File: src/rtl/pipeline_pkg.sv
// pipeline_pkg: fetch-stage state encoding, reset/step defaults and the IF/ID bubble encoding.
package pipeline_pkg;
    typedef enum logic [1:0] {START, REQ, HOLD, DISCARD} fetch_state_e;
    localparam logic [31:0] RESET_PC_DEFAULT = 32'h0;
    localparam logic [31:0] PC_STEP_DEFAULT  = 32'd4;
    localparam logic [31:0] BUBBLE_INSTR     = 32'h0;
    localparam logic        BUBBLE_VALID     = 1'b0;
endpackage

File: src/rtl/if_id_reg.sv
// if_id_reg: IF/ID pipeline register; squash beats hold, hold beats load, otherwise a bubble.
module if_id_reg
    import pipeline_pkg::*;
#(
    parameter int ADDR_W  = 32,
    parameter int INSTR_W = 32
) (
    input  logic               clk,
    input  logic               reset,
    input  logic               squash,
    input  logic               hold,
    input  logic               load,
    input  logic [INSTR_W-1:0] instr_in,
    input  logic [ADDR_W-1:0]  pc4_in,
    output logic [INSTR_W-1:0] instr,
    output logic [ADDR_W-1:0]  pc4,
    output logic               valid
);
    logic [INSTR_W-1:0] instr_q, instr_d;
    logic [ADDR_W-1:0]  pc4_q, pc4_d;
    logic               valid_q, valid_d, take;

    // bubbles only clear valid; the payload keeps its stale value
    always_comb begin
        take    = !squash && !hold && load;
        instr_d = take ? instr_in : instr_q;
        pc4_d   = take ? pc4_in : pc4_q;
        valid_d = !squash && (hold ? valid_q : load);
    end

    always_ff @(posedge clk or posedge reset) begin
        if (reset) begin
            instr_q <= INSTR_W'(BUBBLE_INSTR);
            pc4_q   <= '0;
            valid_q <= BUBBLE_VALID;
        end else begin
            instr_q <= instr_d;
            pc4_q   <= pc4_d;
            valid_q <= valid_d;
        end
    end

    assign instr = instr_q;
    assign pc4   = pc4_q;
    assign valid = valid_q;
endmodule

File: src/rtl/fetch_stage.sv
// fetch_stage: owns the PC, runs the imem request/ready handshake and feeds the IF/ID register.
module fetch_stage
    import pipeline_pkg::*;
#(
    parameter int                ADDR_W   = 32,
    parameter int                INSTR_W  = 32,
    parameter logic [ADDR_W-1:0] RESET_PC = ADDR_W'(RESET_PC_DEFAULT),
    parameter logic [ADDR_W-1:0] PC_STEP  = ADDR_W'(PC_STEP_DEFAULT)
) (
    input  logic               clk,
    input  logic               reset,
    input  logic               write_PC,
    input  logic               write_IFID,
    input  logic               branch_taken,
    input  logic [ADDR_W-1:0]  branch_target,
    output logic               imem_req,
    output logic [ADDR_W-1:0]  imem_addr,
    input  logic               imem_ready,
    input  logic [INSTR_W-1:0] imem_rdata,
    output logic [INSTR_W-1:0] ifid_instr,
    output logic [ADDR_W-1:0]  ifid_pc4,
    output logic               ifid_valid
);
    fetch_state_e       state_q, state_d;
    logic [ADDR_W-1:0]  pc_q, pc_d, tgt_q, tgt_d, pc_next;
    logic [INSTR_W-1:0] buf_q, buf_d;
    logic               req_q, req_d, advance, got_rsp, fresh, load, redirect, discard_done;

    always_ff @(posedge clk or posedge reset) begin
        if (reset) begin
            state_q <= START;
            pc_q    <= RESET_PC;
            tgt_q   <= '0;
            buf_q   <= '0;
            req_q   <= 1'b0;
        end else begin
            state_q <= state_d;
            pc_q    <= pc_d;
            tgt_q   <= tgt_d;
            buf_q   <= buf_d;
            req_q   <= req_d;
        end
    end

    always_comb begin
        state_d = state_q;
        case (state_q)
            START:   state_d = REQ;
            REQ:     state_d = imem_ready ? ((branch_taken || advance) ? REQ : HOLD)
                                          : (branch_taken ? DISCARD : REQ);
            HOLD:    state_d = (branch_taken || advance) ? REQ : HOLD;
            DISCARD: state_d = imem_ready ? REQ : DISCARD;
            default: state_d = START;
        endcase
    end

    // imem_addr is pc_q itself, so it cannot move until the PC is allowed to update
    always_comb begin
        advance      = write_PC && write_IFID;
        pc_next      = pc_q + PC_STEP;
        got_rsp      = (state_q == REQ) && imem_ready;
        discard_done = (state_q == DISCARD) && imem_ready;
        fresh        = !branch_taken && (got_rsp || state_q == HOLD);
        load         = fresh && advance;
        redirect     = branch_taken && (got_rsp || state_q == HOLD || discard_done);
        pc_d         = redirect ? branch_target : discard_done ? tgt_q : load ? pc_next : pc_q;
        tgt_d        = (branch_taken && (state_q == DISCARD || (state_q == REQ && !imem_ready)))
                       ? branch_target : tgt_q;
        buf_d        = got_rsp ? imem_rdata : buf_q;
        req_d        = (state_d == REQ) || (state_d == DISCARD);
    end

    assign imem_req  = req_q;
    assign imem_addr = pc_q;

    if_id_reg #(.ADDR_W(ADDR_W), .INSTR_W(INSTR_W)) u_ifid (
        .clk      (clk),
        .reset    (reset),
        .squash   (branch_taken),
        .hold     (!write_IFID),
        .load     (load),
        .instr_in (state_q == HOLD ? buf_q : imem_rdata),
        .pc4_in   (pc_next),
        .instr    (ifid_instr),
        .pc4      (ifid_pc4),
        .valid    (ifid_valid)
    );
endmodule

File: config.mk
export PLATFORM = asap7
export DESIGN_NAME = fetch_stage
export DESIGN_NICKNAME = d
export VERILOG_FILES = /design/src/rtl/pipeline_pkg.sv /design/src/rtl/if_id_reg.sv /design/src/rtl/fetch_stage.sv
export SDC_FILE = /design/constraint.sdc
export NUM_CORES = 1
export LEC_CHECK = 0
export BUFFER_PORTS_ARGS = -buffer_cell BUFx2_ASAP7_75t_R
export CORE_MARGIN = 1.5
export CORE_UTILIZATION = 53
export CORNER = BC
export CTS_BUF_LIST = BUFx2_ASAP7_75t_R BUFx4_ASAP7_75t_R BUFx8_ASAP7_75t_R
export DETAILED_ROUTE_END_ITERATION = 12
export GPL_TIMING_DRIVEN = 0
export PLACE_DENSITY_LB_ADDON = 0.08
export SLEW_MARGIN = 15
export SYNTH_ARGS = -nofsm -noshare
export SYNTH_HDL_FRONTEND = slang
export SYNTH_HIERARCHICAL = 1
export SYNTH_MINIMUM_KEEP_SIZE = 0
export SYNTH_SLANG_ARGS = --single-unit
File: constraint.sdc
# times in ps, capacitances in fF
create_clock -name clk -period 300 [get_ports clk]
set_input_delay 45 -clock clk [delete_from_list [all_inputs] [get_ports clk]]
set_output_delay 45 -clock clk [all_outputs]
set_load 3 [all_outputs]
### Word-level counts from Yosys, hierarchy flattened

Index checks and enable logic that the tools add are counted.
W data, S select, Z words.

| storage, ports and cells | value |
|---|---|
| bits in registers | 164 |
| output and inout bits | 98 |
| logic and storage cells | 44 |

| cells by class | value |
|---|---|
| $add $sub $neg | 1 |
| eq/ne operators | 5 |
| mux-type cells | 10 |
| reduce and logical (&&, ||, !) cells | 20 |

Operator list:

| operator | number |
|---|---|
| $mux W32 | 4 |
| $add A32 B3 Y32 const B | 1 |
| $logic_and A1 B1 Y1 | 11 |
| $mux W2 | 4 |
| $pmux W2 S4 | 1 |
| $eq A2 B2 Y1 const B | 3 |
| $logic_or A1 B1 Y1 | 5 |
| $eq A2 B1 Y1 const B | 2 |
| $reduce_bool A3 Y1 | 1 |
| $logic_not A1 Y1 | 2 |
| $logic_not A2 Y1 | 1 |
| $mux W1 | 1 |

### Depth between registers and ports, before layout

Gate-level depths: netlist of the first run.

| logic depth | value |
|---|---|
| depth in word-level cells | 8 |
| gate-level depth with buffers | 11 |
| gate-level depth less buffers | 8 |

### By module

The synthesis of the first run kept the hierarchy.

Modules (own cells, without submodules):

| module | times used | cells an instance | area each (µm²) |
|---|---|---|---|
| fetch_stage | 1 | 619 | 86.284 |
| if_id_reg | 1 | 294 | 43.827 |

### Worst setup path after synthesis of the first run

Ideal clock, no wire load.

| path | value |
|---|---|
| kind | register to register |
| from | register pc_q[2], in the netlist imem_addr[2] |
| to | register u_ifid.pc4_q[31], in the netlist u_ifid/pc4[31] |
| setup time | 5.2 ps |
| data arrival time | 286.7 ps |
| data required time | 294.8 ps |
| path slack | 8.1 ps |
| stages on the path, launching flop included | 12 |
| cells stage by stage | DFFASRHQNx1 -> BUFx6f -> OR5x1 -> OR3x1 -> BUFx6f -> OR3x1 -> BUFx6f -> OR4x2 -> NOR2x1 -> XNOR2x2 -> OR4x1 -> OA21x2 |

| between the ends | value |
|---|---|
| cells in the longest elaborated chain, start to end | 1 |

Ends and longest elaborated chain:

| what | line | text |
|---|---|---|
| start: declaration | fetch_stage.sv:25 | `logic [ADDR_W-1:0] pc_q, pc_d, tgt_q, tgt_d, pc_next;` |
| start signal: assignment | fetch_stage.sv:38 | `pc_q <= pc_d;` |
| $add A32 B3 Y32 | fetch_stage.sv:60 | `pc_next = pc_q + PC_STEP;` |
| named net pc_next[31] | fetch_stage.sv:25 |  |
| end signal: assignment | if_id_reg.sv:38 | `pc4_q <= pc4_d;` |
| end: declaration | if_id_reg.sv:20 | `logic [ADDR_W-1:0] pc4_q, pc4_d;` |

The timed path passes the listed nets, and every way through them passes these cells.
A chain may end at the register's enable or synchronous reset.

### Worst setup path in the final report of the first run

| path | value |
|---|---|
| from | register pc_q[4], in the netlist imem_addr[4] |
| to | register u_ifid.pc4_q[31], in the netlist u_ifid/pc4[31] |

Same word-level chain as after synthesis.

==> results.md, run 1 <==
- Counting distinct cell types in the post-synthesis netlist gives 33.
- The residual overflow from global routing is 0.
- The worst pin sits at a relative slew slack of between 70% and 80%.
- After legalization and detailed placement, the total HPWL measured ~2400 µm.
- The worst path uses 97.46% of the clock period.
- The clock tree from TritonCTS is done.
- The worst register-to-register path begins at imem_addr[4].
- The initial utilization of the core area, before any placement, comes to about 54%.
- The non-filler instance count after layout is 1463.
- The worst register-to-register path ends at u_ifid/pc4[31].
- The count of buffers from port buffering is 167.
- Summing the areas of all compound-gate instances in the mapped netlist gives 22.30% of the synthesized area.
- The all-layer global routing usage is 11.24%.
- Averaged over all synthesized cells, the footprint is between 0.1 and 0.15 µm².
- The H-tree was split into 4 levels.
- Of the total synthesized cell area, the portion taken by full adders, half adders and majority gates is 0%.
- The clock sink count is 163.
- No sink is reached through more buffers than the 2 on the longest clock path.
- The placement-stage cell area is ~150 µm².
- For the final database, setup skew stands at 4.188 ps.
- The cell with the largest stage delay on the worst path is DFFASRHQNx1_ASAP7_75t_R.
- The floorplan has 57 rows.
- The number of DRC markers after the initial detailed-route iteration is 214.
- The clock latency reported for the late side of the worst-skew pair is 60 ps.
- Setup violations remaining at the end of the flow were counted as 0.
- At the pin with the least slew margin, the transition time is a little over 90 ps.
- After synthesis, the largest family of logic cells by area is compound AO/OA/AOI/OAI gates.
- The detailed-router iteration count before antenna repair is 4.
- The fraction of layout cells with a size suffix above 1 is a little over two fifths.
- Measured along the y axis, the die boundary spans 18.67 µm.
- The number of global-route vias before repair is 9398.
- The cell count after synthesis is 913.
- The clock-pin transition on the worst setup and hold timing paths is 16 ps.
- In this run, synthesis produced a sequential element count of ~160.
- The detailed router placed 10290 vias in this run.
- In this run the worst path has a maximum fanout of 9.
- The synthesized-area fraction occupied by xor and xnor cells is 2.835%.
- The detailed-route DRC error count is 0.
- The flow ran to the end, and the final reports show no timing, DRC or antenna violations.
- Buffers inserted during clock tree synthesis total 17.
- The most common cell after layout, fill and taps aside is BUFx2_ASAP7_75t_R.
- The highest cell delay on the worst timing path is 54 ps.
- The M4 routed wirelength is ~400 µm.
- Dividing the detail-routed wire length by the instance count gives ~2.2 µm.
- The die covers 348.5 µm².
- The critical path is of the register to register type.
- Setup repair after global routing left no endpoint under its margin.
- The count of inserted antenna diode cells is 0.
- The routed design could run at a clock period as short as 292.4 ps.
- The maximum clock frequency is about 3400 MHz.
- Wire segments on M3 add up to ~1500 µm in the final route.
- During synthesis, Yosys emitted a total of 33 warnings.
- The detailed-routing wirelength on M2 is 1215 µm.
- In this run the remaining antenna-violating nets after routing total 0.
- Counting the fill cells in the layout gives 1372.
- The critical path data arrival time is 348 ps.
- In this run the power density over the cells is 19350 mW/mm².
- The routability congestion estimate is 0.5557.
- Of the total synthesized cell area, the portion taken by AND, OR, NAND and NOR gates is 18.35%.
- The first-pass GRT wire length is 4990 µm.
- At the worst endpoint, the required time is ~360 ps.
- The detail-routed via count per cell is 7.036.
- The worst-case vdd ir drop is 8.147 mV.
- The die is 18.67 µm wide.
- 168 I/O pins were placed.
- In the layout the commonest cells are 287 x BUFx2_ASAP7_75t_R, 163 x DFFASRHQNx1_ASAP7_75t_R, 163 x TIEHIx1_ASAP7_75t_R, 148 x OA21x2_ASAP7_75t_R, 119 x INVx1_ASAP7_75t_R.
- The final count of hold timing violations is 0.
- The root buffer cell is BUFx4_ASAP7_75t_R.
- The class of the most critical hold timing path is input pin to asynchronous set/reset pin.
- The mapped netlist covers 130.1 µm².
- The area added between synthesis and finish is 26.46%.
- The post-route cell area is 164.5 µm².
- Entering global routing, the biggest net connects 47 pins.
- The share of the Yosys chip area taken by registers is between 40% and 50%.
- The net total in the final layout is about 1400.
- The total routed wirelength is 3251 µm.
- The worst setup path is launched from a register.
- The sort of element at the end of the critical path is a register.
- The number of max-capacitance violations reported is 0.
- In this run, placement finished with an instance count of 1359.
- Counting cells, the worst reg-to-reg path comes to 10.
- The standby leakage power is 80.26 nW.
- The floorplan core area is 240.2 µm².
- The setup slack of the worst register-to-register path is 8 ps.
- The number of pins with negative max-slew slack in the final report was 0.
- The critical path goes through OR5x1 -> OR3x1 -> BUFx6f -> OR3x1 -> BUFx6f -> OR4x2 -> NOR2x1 -> XNOR2x2 -> OR4x1 -> OA21x2.
-- synth_stat cells (all sizes together) --
cell         n  area share, %
XNOR2       22            2.7
OA211       17            1.5
AND3        12           0.81
OR4         74            5.8
OA31         2           0.34
OAI22        8           0.90
AOI211       3           0.40
AO221        5           0.56
INV        123            4.2
OR5          1          0.090
OA21       148             12
XOR2         1           0.12
NOR3         1           0.12
DFFASRHQN  163             47
OR2          6           0.40
OR3         29            1.9
OAI21       18            1.6
TIEHI        2          0.067
AOI22        4           0.45
AOI21       10           0.90
OA22         3           0.34
NOR2        39            2.6
AND2        12           0.81
AND4         2           0.16
AOI221       2           0.31
AO21        50            3.4
NAND2       83            5.6
BUF         73            4.8
-- stage by stage --
step                      setup slack, ps  hold slack (ps)  utilization [%]  power, mW  TNS [ps]
after detailed placement           -6.363            42.73            64.11      2.525    -6.363
after CTS                           1.926           0.1654            68.12      3.177         0
after global routing                1.547           0.1170            68.51      3.282         0
after floorplan                     8.112            41.10                -      2.202         0
final                               7.623            4.036            68.51      3.184         0
after global placement             -5.761            43.26            63.56      2.515    -41.21
-- flip-flops by register name (all words and copies together) (netlist names) --
name,flops
buf_q,32
imem_addr,32
state_q,2
tgt_q,32
u_ifid/instr,32
u_ifid/pc4,32
u_ifid/valid,1
-- critical path, delay by kind of cell, from the launching register on --
family                 cells  cell delay (ps)
flip-flops                 1               54
buffers and inverters      2               33
AO/OA/AOI/OAI              1               13
AND/OR/NAND/NOR            6              159
XOR/XNOR                   1               26
-- where the power goes --
part           switching, mW  leakage (nW)  internal (mW)
Clock                  0.352          3.64          0.286
Sequential             0.164          19.3           1.06
Combinational          0.670          57.3          0.650
-- final cells by class --
type,instances,area (µm²),area share (%)
multi-input combinational,552,56.59,34.39
timing repair buffer,243,18.82,11.44
clock inverter,15,2.289,1.391
sequential,163,61.79,37.55
buffer,73,6.240,3.793
clock buffer,17,2.901,1.763
tie,163,7.130,4.333
inverter,123,5.453,3.314
tap,114,3.324,2.020
-- routing by layer --
metal,part of all wire (%),global-route usage [%]
M2,37,27.63
M3,46,21.48
M4,12,3.375
M5,3.8,2.943
M6,0.092,0
M7,0,0
-- what timing repair did --
| item | 4_1_cts | 5_1_grt |
|---|---|---|
| pin swaps | 2 | 1 |
| hold buffers | 56 | 8 |
| gates resized for setup | 0 | 0 |
| hold endpoints to repair | 74 | 8 |
| setup buffers | 4 | 4 |
| gates cloned | 0 | 0 |
| endpoints found under the setup margin | 1 | 2 |
-- worst max-delay path by stage --
stage	start	to	slack, ps	cells past startpoint
after floorplan	imem_addr[2]	u_ifid/pc4[31]	8	11
after detailed placement	imem_addr[2]	u_ifid/pc4[31]	-6	11
after global routing	imem_addr[2]	u_ifid/pc4[31]	2	11
after CTS	imem_addr[2]	u_ifid/pc4[31]	2	11
after global placement	imem_addr[2]	u_ifid/pc4[31]	-6	11
final	imem_addr[4]	u_ifid/pc4[31]	8	10
-- cells by family after synthesis --
group,after synthesis
AOI/OAI and AO/OA,270
xor gates and xnor gates,23
buffers and inverters,196
DFF,163
other,2
and+or+nand+nor,259
Power figures use the tool's default switching activity.
==> run 2: changes to the inputs <==
--- a/config.mk
+++ b/config.mk
@@ -6,13 +6,14 @@
 export NUM_CORES = 1
 export LEC_CHECK = 0
 export BUFFER_PORTS_ARGS = -buffer_cell BUFx2_ASAP7_75t_R
-export CORE_MARGIN = 1.5
+export CORE_MARGIN = 1
 export CORE_UTILIZATION = 53
 export CORNER = BC
 export CTS_BUF_LIST = BUFx2_ASAP7_75t_R BUFx4_ASAP7_75t_R BUFx8_ASAP7_75t_R
 export DETAILED_ROUTE_END_ITERATION = 12
 export GPL_TIMING_DRIVEN = 0
 export PLACE_DENSITY_LB_ADDON = 0.08
+export REMOVE_ABC_BUFFERS = 1
 export SLEW_MARGIN = 15
 export SYNTH_ARGS = -nofsm -noshare
 export SYNTH_HDL_FRONTEND = slang
==> constraint.sdc (replaced) <==
# times in ps, capacitances in fF
create_clock -name clk -period 300 [get_ports clk]
set_input_delay 45 -clock clk [delete_from_list [all_inputs] [get_ports clk]]
set_output_delay 45 -clock clk [all_outputs]
set_load 10 [all_outputs]
==> results.md, run 2 (synthesis gave the netlist of run 1 again) <==
- The standby leakage power is 79.45 nW.
- Of the available clock period, the critical path in the final layout requires 97.51%.
- For the worst setup path, the data arrival time is approximately 330 ps.
- The worst setup path is captured at a register.
- Traced cell by cell, the critical path runs through BUFx3 -> INVx1 -> OR3x2 -> BUFx16f -> NAND2x1 -> OA21x2.
- The shortest period the worst path allows is 292.5 ps.
- The number of ports placed on the die boundary is 168.
- The detailed-router iteration count before antenna repair is 4.
- The flow ran to the end, and the final reports show no timing, DRC or antenna violations.
- Summed over all failing endpoints, the final setup total negative slack is 0 ps.
- The worst slew slack as a fraction of its limit is 51.73%.
- The clock sink count is 163.
- The die covers between 300 and 400 µm².
- Across the routed clock network, the largest skew measured is around 4.8 ps.
- The utilization of the core after routing is 67.43%.
- The non-filler instance count after layout is around 1400.
- The largest single stage delay on the critical path is 76 ps.
- The floorplan core area is approximately 240 µm².
- At the later pin of the worst-skew pair, clock insertion delay measures 61 ps.
- The critical path contains buffers and inverters numbering 3 combined.
- The cell family contributing the most delay on the critical path is buffers and inverters.
- The net total in the final layout is 1351.
- The vias after detailed routing is 10180.
- The instance count after placement with tap cells included is 1293.
- The first global-routing pass estimated 4703 µm of wire.
- The slew at the pin closest to its max-slew limit is 154.5 ps.
- After detailed routing, the average wire length per cell comes to approximately 2.2 µm.
- The tree is rooted in a BUFx4_ASAP7_75t_R.
- The number of antenna diodes in the final layout is 0.
- The sequential cells in the finished layout cover a total of 61.79 µm².
- The number of global-route vias before repair came to 9330.
- The most common cell after layout, fill and taps aside is BUFx2_ASAP7_75t_R.
- Global routing used 11.89% of the available tracks across all layers.
- For this design the ratio of total power to cell area is between 20000 and 25000 mW/mm².
- The total routed wirelength is 3043 µm.
- The floorplan has 57 rows.
- Setup repair after global routing left no endpoint under its margin.
- The clock passes through at most 2 buffers.
- VDD sags by at most 9.322 mV.
- For the worst setup path, the data required time is 342 ps.
- The number of pins with negative max-slew slack in the final report is 0.
- The final count of hold timing violations is 0.
- The pin count of the biggest net entering global routing is 70.
- At the end of routability-driven placement, the weighted congestion stood at 0.5358.
- Of all nets on the critical path, the largest fanout is 69.
- Across the run, the number of max-cap violations was 0.
- The detailed-route DRC error count is 0.
- The cell with the largest stage delay on the worst path is OR3x2_ASAP7_75t_R.
- The worst hold slack is 7.399 ps.
- The fraction of layout cells with a size suffix above 1 is 40.26%.
- The residual overflow from global routing is 0.
- The class of the most critical hold timing path is input pin to asynchronous set/reset pin.
- From left edge to right edge, the die measures ~18 µm.
- TritonCTS created 17 clock buffers.
- Setup violations remaining at the end of the flow were counted as 0.
- The clock-pin transition on the worst setup and hold timing paths is 17 ps.
- The count of buffers from port buffering is 167.
- The library cells used most frequently in the layout, excluding fill and tap cells, are 231 x BUFx2_ASAP7_75t_R, 163 x DFFASRHQNx1_ASAP7_75t_R, 163 x TIEHIx1_ASAP7_75t_R, 148 x OA21x2_ASAP7_75t_R, 117 x INVx1_ASAP7_75t_R.
- The detail-routed via count per cell is 7.231.
- In the final layout, the multi-input gates occupy ~58 µm².
- TritonCTS built the clock tree.
- Based on the critical path, the design can be clocked at up to 3419 MHz.
- The level count of the clock H-tree is 4.
- The count of filler cells inserted in the layout is 1311.
- STA classifies the critical path startpoint as an input pin.
- The count of nets left with antenna violations once routing finished came out at 0.
- The initial utilization of the core area, before any placement, comes to a little over half.
- In this run the vertical extent of the chip is between 15 and 20 µm.
- The worst setup path is of the input pin to register kind.
- Relative to the synthesized area, the layout overhead comes to 24.47%.
- In this run, the number of DRC markers left after iteration 0 of detailed routing was between 150 and 200.
- The final HPWL from detailed placement is approximately 1900 µm.
run 2: changes by cell type in the layout (fill, tap and decap cells not counted), sizes merged:
cell     delta
AND3        +1
INV         -1
OR3         +2
AO21        +1
BUF        -57
CKINVDC     -1
run 2: tightest hold or removal path, stage by stage:
cell and delay [ps]:
BUFx2_ASAP7_75t_R 10, BUFx2_ASAP7_75t_R 15, INVx3_ASAP7_75t_R 22
run 2: area by class of cell:
class                           instances  share of cell area, %
Clock inverter                         13                  1.116
Clock buffer                           19                  2.008
Tie cell                              163                  4.402
Timing Repair Buffer                  257                  13.31
Multi-Input combinational cell        556                  35.54
Inverter                              123                  3.412
Sequential cell                       163                  38.15
Tap cell                              114                  2.053
run 2: where the power goes:
group	switching [mW]	total [mW]	leakage (nW)	internal, mW
clock	0.338	0.646	3.72	0.308
combinational	1.09	1.73	56.4	0.648
sequential	0.158	1.22	19.3	1.06
run 2: metal layers:
| metal | wire length (µm) | vias up | global-route usage, % | part of all wire [%] |
|---|---|---|---|---|
| M4 | 373 | 115 | 3.795 | 12 |
| M5 | 94 | 0 | 2.820 | 3.1 |
| M6 | 0 | 0 | 0 | 0 |
| M7 | 0 | - | 0 | 0 |
| M2 | 1124 | 5651 | 28.67 | 37 |
| M3 | 1451 | 765 | 23.31 | 48 |
| M1 | - | 3650 | - | - |
run 2: repair_timing:
item | 4_1_cts | 5_1_grt
hold buffers | 54 | 11
cloned | 3 | 1
setup endpoints to repair | 96 | 67
endpoints found under the hold margin | 61 | 12
setup buffers | 3 | 11
gates resized for setup | 15 | 1
pin swaps | 6 | 4
run 2: worst paths after layout:
check                                 start        endpoint  slack [ps]  cells past startpoint
max                            branch_taken       tgt_q[15]           7                      6
min                                   reset       buf_q[24]           7                      3
max reg2reg                    imem_addr[5]  u_ifid/pc4[31]           8                      8
min reg2reg                   imem_addr[29]   imem_addr[29]          44                      1
max in group asynchronous             reset  u_ifid/pc4[24]         197                      5
min in group clk           branch_target[5]        tgt_q[5]          10                      3
run 2: per-stage QoR:
stage	area, µm²	setup WS (ps)	total power, mW
2_1_floorplan	130.9	-168.9	2.611
3_3_place_gp	146.4	-256.5	2.925
3_5_place_dp	149.9	-129.9	2.927
4_1_cts	160.0	-0.1912	3.589
5_1_grt	162.0	2.629	3.689
6_report	162.0	7.477	3.598
==> run 3: changes to the inputs <==
--- a/config.mk
+++ b/config.mk
@@ -7,7 +7,7 @@
 export LEC_CHECK = 0
 export BUFFER_PORTS_ARGS = -buffer_cell BUFx2_ASAP7_75t_R
 export CORE_MARGIN = 1
-export CORE_UTILIZATION = 53
+export CORE_UTILIZATION = 50
 export CORNER = BC
 export CTS_BUF_LIST = BUFx2_ASAP7_75t_R BUFx4_ASAP7_75t_R BUFx8_ASAP7_75t_R
 export DETAILED_ROUTE_END_ITERATION = 12
==> results.md, run 3 (synthesis gave the netlist of run 1 again) <==
- The worst path buffer plus inverter count is 0.
- The root buffer cell is BUFx4_ASAP7_75t_R.
- The global-route track usage on M4 is 2.784%.
- Clock tree synthesis inserted a total of 17 buffers.
- The worst hold path belongs to the class input pin to register.
- The maximum clock frequency is approximately 3400 MHz.
- Global routing used ~11% of the available tracks.
- The setup skew after layout is 5.017 ps.
- The initial utilization of the core area, before any placement, comes to about 51%.
- The utilization of the core after routing is 63.25%.
- The launching element type of the critical path is a register.
- For this run, the slowest stage of the critical path takes 48 ps.
- The die is ~18 µm wide.
- The summed negative setup slack over all endpoints is 0 ps.
- Cells with a size suffix above 1 make up approximately 40% of the layout.
- STA puts the critical path data arrival time at between 300 and 400 ps.
- Clock-pin slew was measured on the worst setup and hold paths at 16 ps.
- The final count of hold timing violations is 0.
- The number of DRC markers after the initial detailed-route iteration is 277.
- The first TritonRoute pass finished after 4 iterations.
- The cell with the largest stage delay on the worst path is DFFASRHQNx1_ASAP7_75t_R.
- The H-tree was split into 4 levels.
- The first-pass GRT wire length is 4704 µm.
- From bottom edge to top edge, the die measures 18.13 µm.
- For the worst setup path, the data required time is 352 ps.
- Counting instances, the worst hold path has a depth of 3.
- The floorplan core area is 256.3 µm².
- The sort of element at the end of the critical path is a register.
- The non-filler instance count after layout is 1405.
- In the global route stage, M3 resource usage came out at 21.96%.
- Clock tree synthesis found a total of around 160 sinks.
- The clock tree from TritonCTS is done.
- The routability congestion estimate is between 0.5 and 0.6.
- The pin count of the biggest net entering global routing is 70.
- The number of ports placed on the die boundary is 168.
- The count of inserted antenna diode cells is 0.
- The worst pin sits at a relative slew slack of 31.43%.
- The remaining number of nets flagged by the antenna check after routing is 0.
- The shortest period the worst path allows is 292.6 ps.
- The number of pins with negative max-slew slack in the final report is 0.
- The worst hold slack is 3.110 ps.
- The critical path's top delay family is simple AND/OR/NAND/NOR gates.
- For flop-to-flop paths, the worst setup slack is approximately 7.4 ps.
- The setup path with the least slack is of type register to register.
- The critical path goes through OR5x1 -> OR3x2 -> OR3x2 -> OR4x2 -> NOR2x1 -> XNOR2x2 -> OR4x1 -> OA21x2.
- The number of global-route vias before repair is 9028.
- Setup repair after global routing left no endpoint under its margin.
- The initialized floorplan defines 59 standard-cell rows.
- The most frequent cell on the critical path is OR3x2_ASAP7_75t_R.
- After layout, the worst path uses a little over nine tenths of the clock period.
- The worst-case vdd ir drop is 9.706 mV.
- Along the worst path, the maximum fanout reaches 8.
- Across all layers, the routed design uses between 10000 and 15000 vias.
- The clock passes through at most 2 buffers.
- Setup violations remaining at the end of the flow were counted as 0.
- The standby leakage power is roughly 80 nW.
- The layer flagged by global routing as most heavily used is M2.
- The residual overflow from global routing is 0.
- In the final design database the tool counted 1344 nets.
- Detailed placement finished with a half-perimeter wire length of approximately 1900 µm.
- For this block, the routed nets add up to between 3000 and 4000 µm of wire.
- The most common cell after layout, fill and taps aside is BUFx2_ASAP7_75t_R.
- Power spread over the standard cell area amounts to 22160 mW/mm².
- In the layout the commonest cells are 231 x BUFx2_ASAP7_75t_R, 163 x DFFASRHQNx1_ASAP7_75t_R, 163 x TIEHIx1_ASAP7_75t_R, 148 x OA21x2_ASAP7_75t_R, 117 x INVx1_ASAP7_75t_R.
- Input and output buffers added on the ports amount to 167.
- Dividing the detail-routed wire length by the instance count gives about 2.2 µm.
- From synthesis to final layout, the design area changed by 24.62%.
- The clock latency reported for the late side of the worst-skew pair is 60 ps.
- The number of max-capacitance violations reported is 0.
- The instance count after placement with tap cells included is 1299.
- The detail-routed via count per cell is 7.178.
- The total number of cells along the worst setup path is 8.
- The area enclosed by the die boundary is approximately 330 µm².
- In the routed design, unresolved DRC markers number 0.
- In the global route stage, M2 resource usage came out at 28.06%.
- The slew at the pin closest to its max-slew limit is between 200 and 250 ps.
- The worst-case reg-to-reg path depth is 8.
- The flow ran to the end, and the final reports show no timing, DRC or antenna violations.
## run 3: area by class of cell
cell class,count,area [µm²]
Clock buffer,20,3.222
Inverter,123,5.526
Tap cell,118,3.441
Multi-Input combinational cell,556,57.61
Sequential cell,163,61.79
Clock inverter,12,2.012
Tie cell,163,7.130
Timing Repair Buffer,250,21.42
Fill cell,1412,94.20
## run 3: worst min-delay path, stage by stage
cell and delay [ps]:
BUFx2_ASAP7_75t_R 13, OAI22x1_ASAP7_75t_R 9, AOI21x1_ASAP7_75t_R 6
## run 3: final timing paths
check                                  to              start
min reg2reg                 imem_addr[29]      imem_addr[29]
min in group asynchronous        buf_q[9]              reset
max reg2reg                u_ifid/pc4[31]       imem_addr[5]
max                        u_ifid/pc4[31]       imem_addr[5]
max in group asynchronous       tgt_q[13]              reset
min                         imem_addr[24]  branch_target[24]
## run 3: where the power goes
part           leakage, nW  total (mW)  switching [mW]  internal [mW]
logic                 56.5        1.73            1.08          0.651
registers             19.3        1.22           0.157           1.06
clock network         3.67       0.642           0.339          0.303
## run 3: layer usage
metal / share of wire (%) / wire [µm]
M5: 3.0 / 91
M4: 11 / 332
M6: 0 / 0
M2: 38 / 1173
M7: 0 / 0
M3: 48 / 1478
## run 3: timing repair
item | 4_1_cts | 5_1_grt
pin swaps | 5 | 2
endpoints found under the setup margin | 96 | 40
hold buffers | 42 | 20
setup buffers | 4 | 4
cloned | 2 | 2
hold endpoints to repair | 57 | 20
gates resized for setup | 15 | 3
## run 3: stage by stage
| stage | total power, mW | setup WS (ps) | area, µm² |
|---|---|---|---|
| final | 3.593 | 7.392 | 162.1 |
| after global routing | 3.691 | 3.222 | 162.1 |
| after CTS | 3.589 | -1.766 | 160.0 |
| after detailed placement | 2.931 | -126.3 | 150.7 |
| after global placement | 2.927 | -259.1 | 146.5 |
| after floorplan | 2.611 | -168.9 | 130.9 |
